==> src/rtl/snake_pkg.sv <==
// Shared widths, direction and state encodings for the snake movement logic.
package snake_pkg;

   localparam int X_W       = 7;
   localparam int Y_W       = 6;
   localparam int TAIL_LEN  = 15;
   localparam int MAX_SCORE = 15;
   localparam int SCORE_W   = 4;

   typedef enum logic [1:0] {
      DIR_UP    = 2'd0,
      DIR_DOWN  = 2'd1,
      DIR_LEFT  = 2'd2,
      DIR_RIGHT = 2'd3
   } dir_t;

   typedef enum logic [1:0] {
      S_IDLE = 2'd0,
      S_RUN  = 2'd1,
      S_HALT = 2'd2
   } state_t;

   // Opposite pairs differ only in bit 0 (up/down, left/right).
   function automatic logic [1:0] dir_reverse(input logic [1:0] d);
      return {d[1], ~d[0]};
   endfunction

endpackage

==> src/rtl/snake_tail_shift.sv <==
// Tail segment history: on each shift, segment 0 takes the head and every
// other segment takes its predecessor; the oldest segment falls off.
module snake_tail_shift
   import snake_pkg::*;
(
   input  logic                      clk,
   input  logic                      i_rst_n,
   input  logic                      i_shift,
   input  logic [X_W-1:0]            i_head_x,
   input  logic [Y_W-1:0]            i_head_y,
   output logic [TAIL_LEN*X_W-1:0]   o_tail_x,
   output logic [TAIL_LEN*Y_W-1:0]   o_tail_y
);

   logic [TAIL_LEN*X_W-1:0] r_tail_x;
   logic [TAIL_LEN*Y_W-1:0] r_tail_y;

   always_ff @(posedge clk) begin
      if (!i_rst_n) begin
         r_tail_x <= '0;
         r_tail_y <= '0;
      end else if (i_shift) begin
         r_tail_x <= {r_tail_x[(TAIL_LEN-1)*X_W-1:0], i_head_x};
         r_tail_y <= {r_tail_y[(TAIL_LEN-1)*Y_W-1:0], i_head_y};
      end
   end

   assign o_tail_x = r_tail_x;
   assign o_tail_y = r_tail_y;

endmodule

==> src/rtl/snake_mover.sv <==
// Snake head/direction/score controller with IDLE/RUN/HALT sequencing.
// Valid/ready note: dir_valid qualifies dir_req for one cycle; there is no back-pressure.
module snake_mover
   import snake_pkg::*;
#(
   parameter int START_X   = 40,
   parameter int START_Y   = 30,
   parameter int MAX_SCORE = snake_pkg::MAX_SCORE
)(
   input  logic                      clk,
   input  logic                      reset,
   input  logic                      start,
   input  logic                      move_tick,
   input  logic                      dir_valid,
   input  logic [1:0]                dir_req,
   input  logic [X_W-1:0]            food_x,
   input  logic [Y_W-1:0]            food_y,
   input  logic                      game_over,
   input  logic                      victory,
   output logic [X_W-1:0]            head_x,
   output logic [Y_W-1:0]            head_y,
   output logic [TAIL_LEN*X_W-1:0]   tail_x,
   output logic [TAIL_LEN*Y_W-1:0]   tail_y,
   output logic [SCORE_W-1:0]        score,
   output logic [1:0]                dir,
   output logic                      food_eaten,
   output logic                      running,
   output logic [1:0]                dbg_state
);

   localparam logic [X_W-1:0]     START_X_V = X_W'(START_X);
   localparam logic [Y_W-1:0]     START_Y_V = Y_W'(START_Y);
   localparam logic [SCORE_W-1:0] MAX_V     = SCORE_W'(MAX_SCORE);

   state_t               r_state;
   state_t               w_state_next;
   logic [X_W-1:0]       r_head_x;
   logic [Y_W-1:0]       r_head_y;
   logic [1:0]           r_dir;
   logic [1:0]           r_pending_dir;
   logic [SCORE_W-1:0]   r_score;
   logic                 r_food_eaten;

   logic                 w_move;
   logic                 w_dir_accept;
   logic [1:0]           w_eff_dir;
   logic [X_W-1:0]       w_next_x;
   logic [Y_W-1:0]       w_next_y;
   logic                 w_food_hit;

   always_ff @(posedge clk) begin
      if (!reset) r_state <= S_IDLE;
      else        r_state <= w_state_next;
   end

   // game_over and victory both end the run; either one also blocks the move.
   always_comb begin
      w_state_next = r_state;
      w_move       = 1'b0;
      case (r_state)
         S_IDLE: if (start) w_state_next = S_RUN;
         S_RUN: begin
            if (game_over || victory) w_state_next = S_HALT;
            else if (move_tick)       w_move       = 1'b1;
         end
         default: w_state_next = r_state;
      endcase
   end

   // Reverse requests are judged against the committed direction, not the pending one.
   assign w_dir_accept = (r_state == S_RUN) && dir_valid &&
                         (dir_req != dir_reverse(r_dir));
   assign w_eff_dir    = w_dir_accept ? dir_req : r_pending_dir;

   always_comb begin
      w_next_x = r_head_x;
      w_next_y = r_head_y;
      case (w_eff_dir)
         DIR_UP:    w_next_y = r_head_y - 1'b1;
         DIR_DOWN:  w_next_y = r_head_y + 1'b1;
         DIR_LEFT:  w_next_x = r_head_x - 1'b1;
         DIR_RIGHT: w_next_x = r_head_x + 1'b1;
         default:   w_next_x = r_head_x;
      endcase
   end

   assign w_food_hit = (w_next_x == food_x) && (w_next_y == food_y);

   always_ff @(posedge clk) begin
      if (!reset) begin
         r_head_x      <= START_X_V;
         r_head_y      <= START_Y_V;
         r_dir         <= DIR_RIGHT;
         r_pending_dir <= DIR_RIGHT;
         r_score       <= '0;
         r_food_eaten  <= 1'b0;
      end else begin
         r_food_eaten <= 1'b0;
         if (w_dir_accept) r_pending_dir <= dir_req;
         if (w_move) begin
            r_dir         <= w_eff_dir;
            r_pending_dir <= w_eff_dir;
            r_head_x      <= w_next_x;
            r_head_y      <= w_next_y;
            if (w_food_hit && (r_score < MAX_V)) begin
               r_score      <= r_score + 1'b1;
               r_food_eaten <= 1'b1;
            end
         end
      end
   end

   snake_tail_shift u_tail (
      .clk      (clk),
      .i_rst_n  (reset),
      .i_shift  (w_move),
      .i_head_x (r_head_x),
      .i_head_y (r_head_y),
      .o_tail_x (tail_x),
      .o_tail_y (tail_y)
   );

   assign head_x     = r_head_x;
   assign head_y     = r_head_y;
   assign score      = r_score;
   assign dir        = r_dir;
   assign food_eaten = r_food_eaten;
   assign running    = (r_state == S_RUN);
   assign dbg_state  = r_state;

endmodule

==> config.mk <==
export PLATFORM = asap7
export DESIGN_NAME = snake_mover
export DESIGN_NICKNAME = d
export VERILOG_FILES = /design/src/rtl/snake_pkg.sv /design/src/rtl/snake_tail_shift.sv /design/src/rtl/snake_mover.sv
export SDC_FILE = /design/constraint.sdc
export NUM_CORES = 1
export LEC_CHECK = 0
export BUFFER_PORTS_ARGS = -buffer_cell BUFx2_ASAP7_75t_R
export CAP_MARGIN = 20
export CORE_MARGIN = 1.2
export CORE_UTILIZATION = 50
export CORNER = TC
export CTS_CLUSTER_DIAMETER = 40
export CTS_CLUSTER_SIZE = 12
export DETAILED_ROUTE_END_ITERATION = 6
export PLACE_DENSITY = 0.81
export SETUP_SLACK_MARGIN = 50.0
export SYNTH_ARGS = -nofsm -noshare
export SYNTH_HDL_FRONTEND = slang
export SYNTH_SLANG_ARGS = --single-unit
==> constraint.sdc <==
# times in ps, capacitances in fF
create_clock -name clk -period 505 [get_ports clk]
set_clock_uncertainty 20 [all_clocks]
set_input_delay 50.5 -clock clk [delete_from_list [all_inputs] [get_ports clk]]
set_output_delay 50.5 -clock clk [all_outputs]
set_load 3 [all_outputs]
==> results of run 1 <==
-- placed cells by master (no fill, tap or decap), types with 5 or more instances in the layout --
master / netlist / final
OA21x2: 6 / 6
OAI21x1: 8 / 8
DFFHQNx1: 219 / 219
INVx1: 229 / 227
BUFx3: 0 / 47
AO21x1: 22 / 22
XOR2x2: 8 / 8
NAND2x1: 212 / 211
AND2x2: 16 / 15
OA211x2: 200 / 200
BUFx2: 71 / 245
AND3x1: 14 / 14
OR4x1: 5 / 5
BUFx8: 0 / 20
NOR3x1: 5 / 5
OR3x1: 24 / 24
XNOR2x2: 22 / 22
NOR2x1: 8 / 7
AOI21x1: 6 / 6
-- final timing paths --
path,startpoint,end,slack (ps),depth (start not counted)
hold / removal,game_over,dbg_state[0],14,5
hold reg to reg,score[3],score[3],47,1
setup / recovery,dir[0],score[3],-30,17
setup reg to reg,dir[0],score[3],-30,17
-- logic make-up (layout without fill, tap and decap cells) --
logic type	count (synthesis)	count (layout)
AND/OR/NAND/NOR	305	305
flip-flops	219	219
buffers and inverters	303	554
AO/OA/AOI/OAI	250	250
adder cells (fa/ha/maj)	2	2
XOR/XNOR	32	32
-- final cells by class --
| cell class | instances | area [µm²] | share of cell area (%) |
|---|---|---|---|
| sequential | 219 | 63.9 | 38.2 |
| tap | 122 | 3.56 | 2.13 |
| inverter | 232 | 10.2 | 6.14 |
| clock buffer | 23 | 3.81 | 2.28 |
| timing repair buffer | 298 | 22.9 | 13.7 |
| multi-input combinational | 589 | 62.3 | 37.3 |
| clock inverter | 1 | 0.350 | 0.210 |
-- worst max-delay path, cell delays in order, from the launching register on --
cell and delay [ps]:
DFFHQNx1 59, XNOR2x1 29, BUFx3 23, NAND2x2 10
AND4x2 41, NOR2x2 14, INVx2 12, FAx1 21
BUFx3 32, XNOR2x2 30, AND4x1 30, AOI21x1 13
OR2x2 24, AO32x1 35, OR3x1 31, OR5x1 42
OR3x1 36, AOI21x1 14
-- repair_timing --
| action | 4_1_cts | 5_1_grt |
|---|---|---|
| hold buffers | 7 | 0 |
| endpoints found under the setup margin | 6 | 6 |
| resized for setup | 2 | 2 |
| pin swaps | 18 | 11 |
| endpoints found under the hold margin | 2 | 0 |
| setup buffers | 8 | 8 |
-- routing by layer --
layer | vias up | global-route usage (%)
M6 | 0 | 0
M3 | 605 | 19.1
M2 | 5375 | 21.6
M1 | 4075 | -
M7 | - | 0
M5 | 0 | 2.36
M4 | 165 | 2.96
-- metrics by stage --
stage          hold WS (ps)  util, %
3_3_place_gp           46.1     58.3
4_1_cts                8.47     60.3
2_1_floorplan          38.4        -
5_1_grt                7.97     60.6
3_5_place_dp           46.2     58.3
6_report               13.9     60.6
-- sequential cells by signal (all words and copies together) (netlist names) --
name / count
food_eaten: 1
r_pending_dir: 2
head_y: 6
score: 4
u_tail.o_tail_x: 105
head_x: 7
u_tail.o_tail_y: 90
dir: 2
dbg_state: 2
-- power by group --
group / leakage (nW) / internal, mW / switching [mW]
Combinational: 122 / 0.0496 / 0.0553
Sequential: 48.0 / 0.532 / 0.00776
Clock: 5.31 / 0.146 / 0.164
Total: 175 / 0.727 / 0.227
==> results.yml, run 1 <==
placed_design:
  post_dp_cell_area_um2: 161
  port_buffers: 239
  dp_slack_ps: -48.4
  post-place-cells: 1437
  gp_congestion: 0.553
  place.detailed.hpwl_um: 2160
synthesis:
  synth_xor_area_share_pct: 3.66
  syn_area_um2: 141
  synth_comb_area_leader: "compound AO/OA/AOI/OAI gates"
  synth_fa_ha_area_share_pct: 0.289
  ys_seq_area_share_pct: 45.3
  synth.most_common_cell: "INVx1"
  yosys-top-cells-area: "DFFHQNx1 45%, OA211x2 17%, NAND2x1 13%"
  synth-seq-cells: 219
  synth_area_per_cell_um2: 0.127
  synth_top_area_share_pct: 45.3
  syn-num-nets: 1135
  synth_common_cells: "229 x INVx1, 219 x DFFHQNx1, 212 x NAND2x1, 200 x OA211x2, 71 x BUFx2"
  synth_compound_area_share_pct: 20.3
  synth_top_cell_by_area: "DFFHQNx1"
  async_flop_share_pct: 0
  netlist-cell-type-count: 37
  yosys_warnings: 1
  ys.flop_type: "DFFHQNx1"
  yosys.area_share.simple_pct: 19.6
  synth_cells: 1111
run_status:
  status: "finished with violations"
  violations: "negative setup slack"
final_layout:
  nFillCells: 1392
  fin_cells: 1484
  syn2layout_area_growth_pct: 18.4
  stdcell_area_um2: 167
  antenna_cells: 0
  drive_gt1_share_pct: 43.7
  nNetsFinal: 1386
critical_path:
  worstSetupStartpointType: "register"
  critPathCaptureType: "register"
  cp.arrival_ps: 591
  critical_path_required_ps: 561
  critical_path_peak_fanout: 4
  path_class: "reg -> reg"
floorplanning:
  initial_core_util_pct: 51.2
  dieWidth_um: 19.2
  pin_count: 240
  rows: 61
  die_y_um: 19.2
  core-area_um2: 276
  die-area_um2: 369
timing:
  period_minus_slack_ps: 535
  finalMaxSlewViolations: 0
  tightestPinTransition_ps: 271
  fmax_ghz: 1.87
  maxSlewHeadroom_pct: 15.4
  finalCritPeriodShare_pct: 106
  fin_setup_tns_ps: -110
  hold_viol_final: 0
  setup_slack_ps: -30.4
  setup_viol: 4
  rsz0062_at_grt: "yes"
route:
  dr.max_layer_used: "M5"
  wl_m2_um: 1070
  post_drt_wl_per_cell_um: 2.02
  wl_um: 3000
  vias: 10200
  dr.first_iter.drc_count: 386
  wl_m3_um: 1430
  drc: 0
  route.m4.wl_um: 362
  ant_nets: 0
  drtPass1Iterations: 4
  viasPerCell: 6.89
power_and_ir_drop:
  irDropWorstVdd_mv: 2.22
  fin_total_pwr_uw: 955
  p_per_area_nw_per_um2: 5720
  leakagePower_nw: 175
global_route:
  first_global_vias: 9366
  grt_max_degree: 131
  grt_pass1_wl_um: 4660
  grt.overflow.total: 0
  grtUsageTotal_pct: 9.42
clock_tree:
  clkTransAtPathRegs_ps: 18
  cts_num_sinks: 219
  cts_buffers: 22
  cts.htree.levels: 1
  tritoncts: "built"
  clock_latency_ps: 94
  max-clock-path-buffers: 3
  ctsRootBufferMaster: "BUFx4"
hold_path:
  hp-class: "in -> reg"
flow_run:
  maxCapViolCount: 0
Note: power is estimated with default switching activity, not from simulation.
==> run 2, diff against run 1 <==
ABC_AREA = 1   (was not set)
CORE_UTILIZATION = 51   (was 50)
PLACE_DENSITY = 0.82   (was 0.81)
==> results.yml, run 2 <==
run_status:
  status: "finished with violations"
  violations: "negative setup slack"
timing:
  fmax_ghz: 1.96
  period_minus_slack_ps: 510
  setup_slack_ps: -4.92
  maxSlewHeadroom_pct: 21.9
  finalCritPeriodShare_pct: 101
  finalMaxSlewViolations: 0
  hold_viol_final: 0
  rsz0062_at_grt: "yes"
  whs_ps: 5.98
  setup_viol: 3
  tightestPinTransition_ps: 250
route:
  route.m4.wl_um: 300
  wl_um: 3230
  vias: 11200
  ant_nets: 0
  drc: 0
  post_drt_wl_per_cell_um: 2.01
  wl_m3_um: 1620
  wl_m2_um: 1190
  viasPerCell: 6.94
  drtPass1Iterations: 4
  dr.first_iter.drc_count: 286
floorplanning:
  dieWidth_um: 19.7
  die_y_um: 19.7
  rows: 63
  pin_count: 240
  die-area_um2: 389
  core-area_um2: 294
  initial_core_util_pct: 52.1
clock_tree:
  cts.htree.levels: 1
  clock_latency_ps: 94
  tritoncts: "built"
  max-clock-path-buffers: 3
  cts_buffers: 22
  clkTransAtPathRegs_ps: 17
  ctsRootBufferMaster: "BUFx4"
  cts_num_sinks: 219
critical_path:
  cp_num_buf_inv: 4
  critical_path_required_ps: 558
  path_class: "reg -> reg"
  critPathCaptureType: "register"
  cp.arrival_ps: 563
  rrSetupSlack_ps: -5
  cp_cell_sequence: "INVx3 > NAND3x2 > INVx3 > AOI21x1 > NOR2x1 > BUFx5 > BUFx4f > NAND3x1 > AOI21x1 > AOI21x1 > AOI21x1 > NAND2x1 > AOI21x1 > NOR2x1 > OAI21x1 > NOR2x1 > NAND3x1 > AOI21x1"
  path_delay_family: "simple AND/OR/NAND/NOR gates"
  worstSetupStartpointType: "register"
  reg2reg_to: "score[1]"
  r2r_start: "dbg_state[0]"
  cp_common_cell: "AOI21x1"
  slowest_stage: "DFFHQNx1"
  r2r_cells: 18
  critical_path_peak_fanout: 12
  max_stage_delay_ps: 62
power_and_ir_drop:
  p_per_area_nw_per_um2: 5970
  leakagePower_nw: 197
  irDropWorstVdd_mv: 2.47
synthesis:
  syn_area_um2: 153
  synth_common_cells: "397 x OA21x2, 261 x INVx1, 219 x DFFHQNx1, 75 x BUFx2, 48 x NOR2x1"
  yosys_warnings: 1
  syn-num-nets: 1261
  synth-seq-cells: 219
  synth_top_area_share_pct: 41.7
  synth_cells: 1237
  synth.most_common_cell: "OA21x2"
  netlist-cell-type-count: 26
  synth_top_cell_by_area: "DFFHQNx1"
  async_flop_share_pct: 0
  yosys-top-cells-area: "DFFHQNx1 42%, OA21x2 26%, INVx1 7.5%"
  synth_area_per_cell_um2: 0.124
  ys.flop_type: "DFFHQNx1"
  ys_seq_area_share_pct: 41.7
final_layout:
  antenna_cells: 0
  seq_area_um2: 63.9
  nFillCells: 1454
  nNetsFinal: 1509
  multi_input_area_um2: 72.3
  final_cell_mix: "397 x OA21x2, 259 x INVx1, 247 x BUFx2"
  syn2layout_area_growth_pct: 17.1
  drive_gt1_share_pct: 51.2
  mostFrequentLayoutCell: "OA21x2"
  postLayoutCoreUtil_pct: 61.0
  largest_reg_flops: 105
placed_design:
  gp_congestion: 0.570
  port_buffers: 239
  place.detailed.hpwl_um: 2280
global_route:
  grt_pass1_wl_um: 5080
  grt_max_degree: 167
  grt.overflow.total: 0
  first_global_vias: 10200
  grtUsageTotal_pct: 9.76
hold_path:
  hp-start: "food_y[4]"
  hold_depth: 6
  hp-class: "in -> reg"
  min_to: "food_eaten"
flow_run:
  maxCapViolCount: 0
==> run 2: timing repair <==
action / 4_1_cts / 5_1_grt
cloned: 0 / 0
gates resized for setup: 4 / 4
endpoints found under the hold margin: 6 / 0
pin swaps: 20 / 13
setup buffers: 12 / 2
setup endpoints to repair: 5 / 8
hold buffers: 9 / 0
==> run 2: metal layers <==
layer	global-route usage, %	share of wire (%)
M3	20.7	50
M6	0	0
M2	21.9	37
M7	0	0
M4	2.66	9.3
M5	1.95	3.9
==> run 2: worst max path at each step <==
| stage | depth (start not counted) | start | to |
|---|---|---|---|
| after floorplan | 20 | dbg_state[0] | score[0] |
| after global placement | 21 | dir_req[0] | score[0] |
| after detailed placement | 17 | dir_req[0] | score[1] |
| after CTS | 20 | dbg_state[0] | score[1] |
| after global routing | 21 | dbg_state[0] | score[1] |
| final | 18 | dbg_state[0] | score[1] |
==> run 2: final cells by class <==
cell class | instances | area share (%)
clock buffer | 23 | 2.12
clock inverter | 1 | 0.195
inverter | 263 | 6.48
multi-input combinational | 679 | 40.3
sequential | 219 | 35.6
tap | 126 | 2.05
timing repair buffer | 300 | 13.2
==> run 2: kinds of logic (layout without fill, tap and decap cells) <==
kind of cell | after synthesis | count (layout) | synth area share (%)
AO/OA/AOI/OAI | 517 | 517 | 35.3
XOR/XNOR | 17 | 17 | 1.78
adder cells (fa/ha/maj) | 2 | 2 | 0.267
buffers and inverters | 339 | 587 | 11.2
flip-flops | 219 | 219 | 41.7
AND/OR/NAND/NOR | 143 | 143 | 9.77
==> run 2: metrics by stage <==
stage | setup TNS, ps | area (µm²) | setup slack, ps | instances | total power [mW]
3_5_place_dp | -14.1 | 173 | -4.86 | 1563 | 0.769
4_1_cts | -8.06 | 179 | -4.22 | 1608 | 1.07
2_1_floorplan | -232 | 153 | -59.3 | 1237 | 0.727
5_1_grt | -74.0 | 179 | -22.5 | 1611 | 1.10
3_3_place_gp | 0 | 173 | 2.17 | 1563 | 0.767
6_report | -12.1 | 179 | -4.92 | 1611 | 1.07
==> run 2: where the power goes <==
part	switching (mW)	internal [mW]
clock network	0.163	0.146
registers	0.00547	0.537
logic	0.127	0.0916
==> run 2: worst register-to-register path, stage by stage (launching register included) <==
cell and delay (ps):
DFFHQNx1 62, INVx3 16, NAND3x2 28, INVx3 20
AOI21x1 21, NOR2x1 24, BUFx5 41, BUFx4f 35
NAND3x1 24, AOI21x1 25, AOI21x1 18, AOI21x1 23
NAND2x1 25, AOI21x1 19, NOR2x1 18, OAI21x1 14
NOR2x1 27, NAND3x1 16, AOI21x1 14
==> run 3, diff against run 2 <==
CTS_BUF_LIST = BUFx4_ASAP7_75t_R BUFx8_ASAP7_75t_R BUFx16f_ASAP7_75t_R   (was not set)
SKIP_LAST_GASP = 1   (was not set)
==> results.yml, run 3 (synthesis gave the netlist of run 2 again) <==
run_status:
  status: "finished with violations"
  violations: "negative setup slack"
clock_tree:
  ctsRootBufferMaster: "BUFx4"
  tritoncts: "built"
  max-clock-path-buffers: 3
  cts_buffers: 22
  clkTransAtPathRegs_ps: 17
  cts_num_sinks: 219
  cts.htree.levels: 1
  clock_latency_ps: 94
route:
  dr.first_iter.drc_count: 286
  viasPerCell: 6.95
  post_drt_wl_per_cell_um: 2.01
  wl_um: 3230
  drc: 0
  drtPass1Iterations: 4
  ant_nets: 0
  vias: 11200
placed_design:
  gp_congestion: 0.570
  port_buffers: 239
  place.detailed.hpwl_um: 2280
  post_dp_cell_area_um2: 173
power_and_ir_drop:
  p_per_area_nw_per_um2: 5970
  leakagePower_nw: 197
  irDropWorstVdd_mv: 2.47
global_route:
  grt.overflow.total: 0
  grt_pass1_wl_um: 5080
  grtUsageTotal_pct: 9.76
  grt_max_degree: 167
  first_global_vias: 10200
timing:
  rsz0062_at_grt: "yes"
  whs_ps: 5.60
  tightestPinTransition_ps: 250
  fin_setup_tns_ps: -11.7
  finalMaxSlewViolations: 0
  fmax_ghz: 1.96
  setup_slack_ps: -4.83
  maxSlewHeadroom_pct: 21.8
  finalCritPeriodShare_pct: 101
  setup_viol: 3
  hold_viol_final: 0
  period_minus_slack_ps: 510
critical_path:
  worstSetupStartpointType: "register"
  slowest_stage: "DFFHQNx1"
  max_stage_delay_ps: 62
  path_class: "reg -> reg"
  cp.arrival_ps: 571
  critPathCaptureType: "register"
  critical_path_required_ps: 566
  cp_cell_sequence: "INVx3 > NAND3x2 > INVx3 > AOI21x1 > NOR2x2 > NOR2x2 > FAx1 > INVx1 > NOR3x1 > NOR2x1 > XOR2x2 > NOR2x1 > NAND2x1 > NOR2x1 > NAND2x1 > NOR2x1 > NAND3x1 > NOR2x1 > NAND3x1 > AOI21x1"
  cp_common_cell: "NOR2x1"
  critical_path_peak_fanout: 5
final_layout:
  mostFrequentLayoutCell: "OA21x2"
  largest_reg_flops: 105
  stdcell_area_um2: 179
  postLayoutCoreUtil_pct: 61.0
  drive_gt1_share_pct: 51.2
  final_cell_mix: "397 x OA21x2, 259 x INVx1, 247 x BUFx2"
  syn2layout_area_growth_pct: 17.1
  nNetsFinal: 1509
  antenna_cells: 0
floorplanning:
  dieWidth_um: 19.7
  die-area_um2: 389
  pin_count: 240
  core-area_um2: 294
  initial_core_util_pct: 52.1
  rows: 63
  die_y_um: 19.7
flow_run:
  maxCapViolCount: 0
hold_path:
  hp-class: "in -> reg"
run 3: timing repair:
action                     in CTS  in global routing
gates resized for setup         3                  5
hold endpoints to repair        6                  0
pin swaps                      20                 13
setup buffers                  12                  2
cloned                          0                  0
setup endpoints to repair       5                  8
hold buffers                    9                  0
run 3: metal layers:
layer	up-vias	track usage, %	routed length (µm)
M1	4421	-	-
M2	6013	21.9	1190
M3	584	20.7	1620
M4	179	2.66	299
M5	0	1.95	125
M6	0	0	0
M7	-	0	0
run 3: final timing paths:
kind | startpoint | to | slack [ps] | depth (start not counted)
setup reg to reg | dbg_state[0] | score[1] | -5 | 20
setup / recovery | dbg_state[0] | score[1] | -5 | 20
hold / removal | food_y[4] | food_eaten | 6 | 6
hold reg to reg | score[3] | score[3] | 34 | 1
run 3: where the power goes:
part	leakage (nW)	internal (mW)	switching [mW]
clock network	5.31	0.146	0.163
logic	144	0.0916	0.127
registers	48.1	0.537	0.00547
run 3: worst max-delay path, delay by kind of cell, from the launching register on:
| family | cells | cell delay (ps) |
|---|---|---|
| DFF | 1 | 62 |
| buffers and inverters | 3 | 53 |
| and+or+nand+nor | 13 | 241 |
| adders and majority gates | 1 | 48 |
| AOI/OAI and AO/OA | 2 | 33 |
| xor gates and xnor gates | 1 | 36 |
run 3: cell type report:
cell class | instances | area (µm²)
inverters | 263 | 11.6
clock inverters | 1 | 0.350
flip-flops and latches | 219 | 63.9
repair buffers | 300 | 23.6
multi-input cells | 679 | 72.3
fillers | 1454 | 115
well taps | 126 | 3.67
clock buffers | 23 | 3.81
run 3: metrics by stage:
stage	setup slack, ps	instances	power (mW)
4_1_cts	-4.22	1608	1.07
3_3_place_gp	2.17	1563	0.767
5_1_grt	-22.5	1611	1.10
3_5_place_dp	-4.86	1563	0.769
2_1_floorplan	-59.3	1237	0.727
6_report	-4.83	1611	1.07
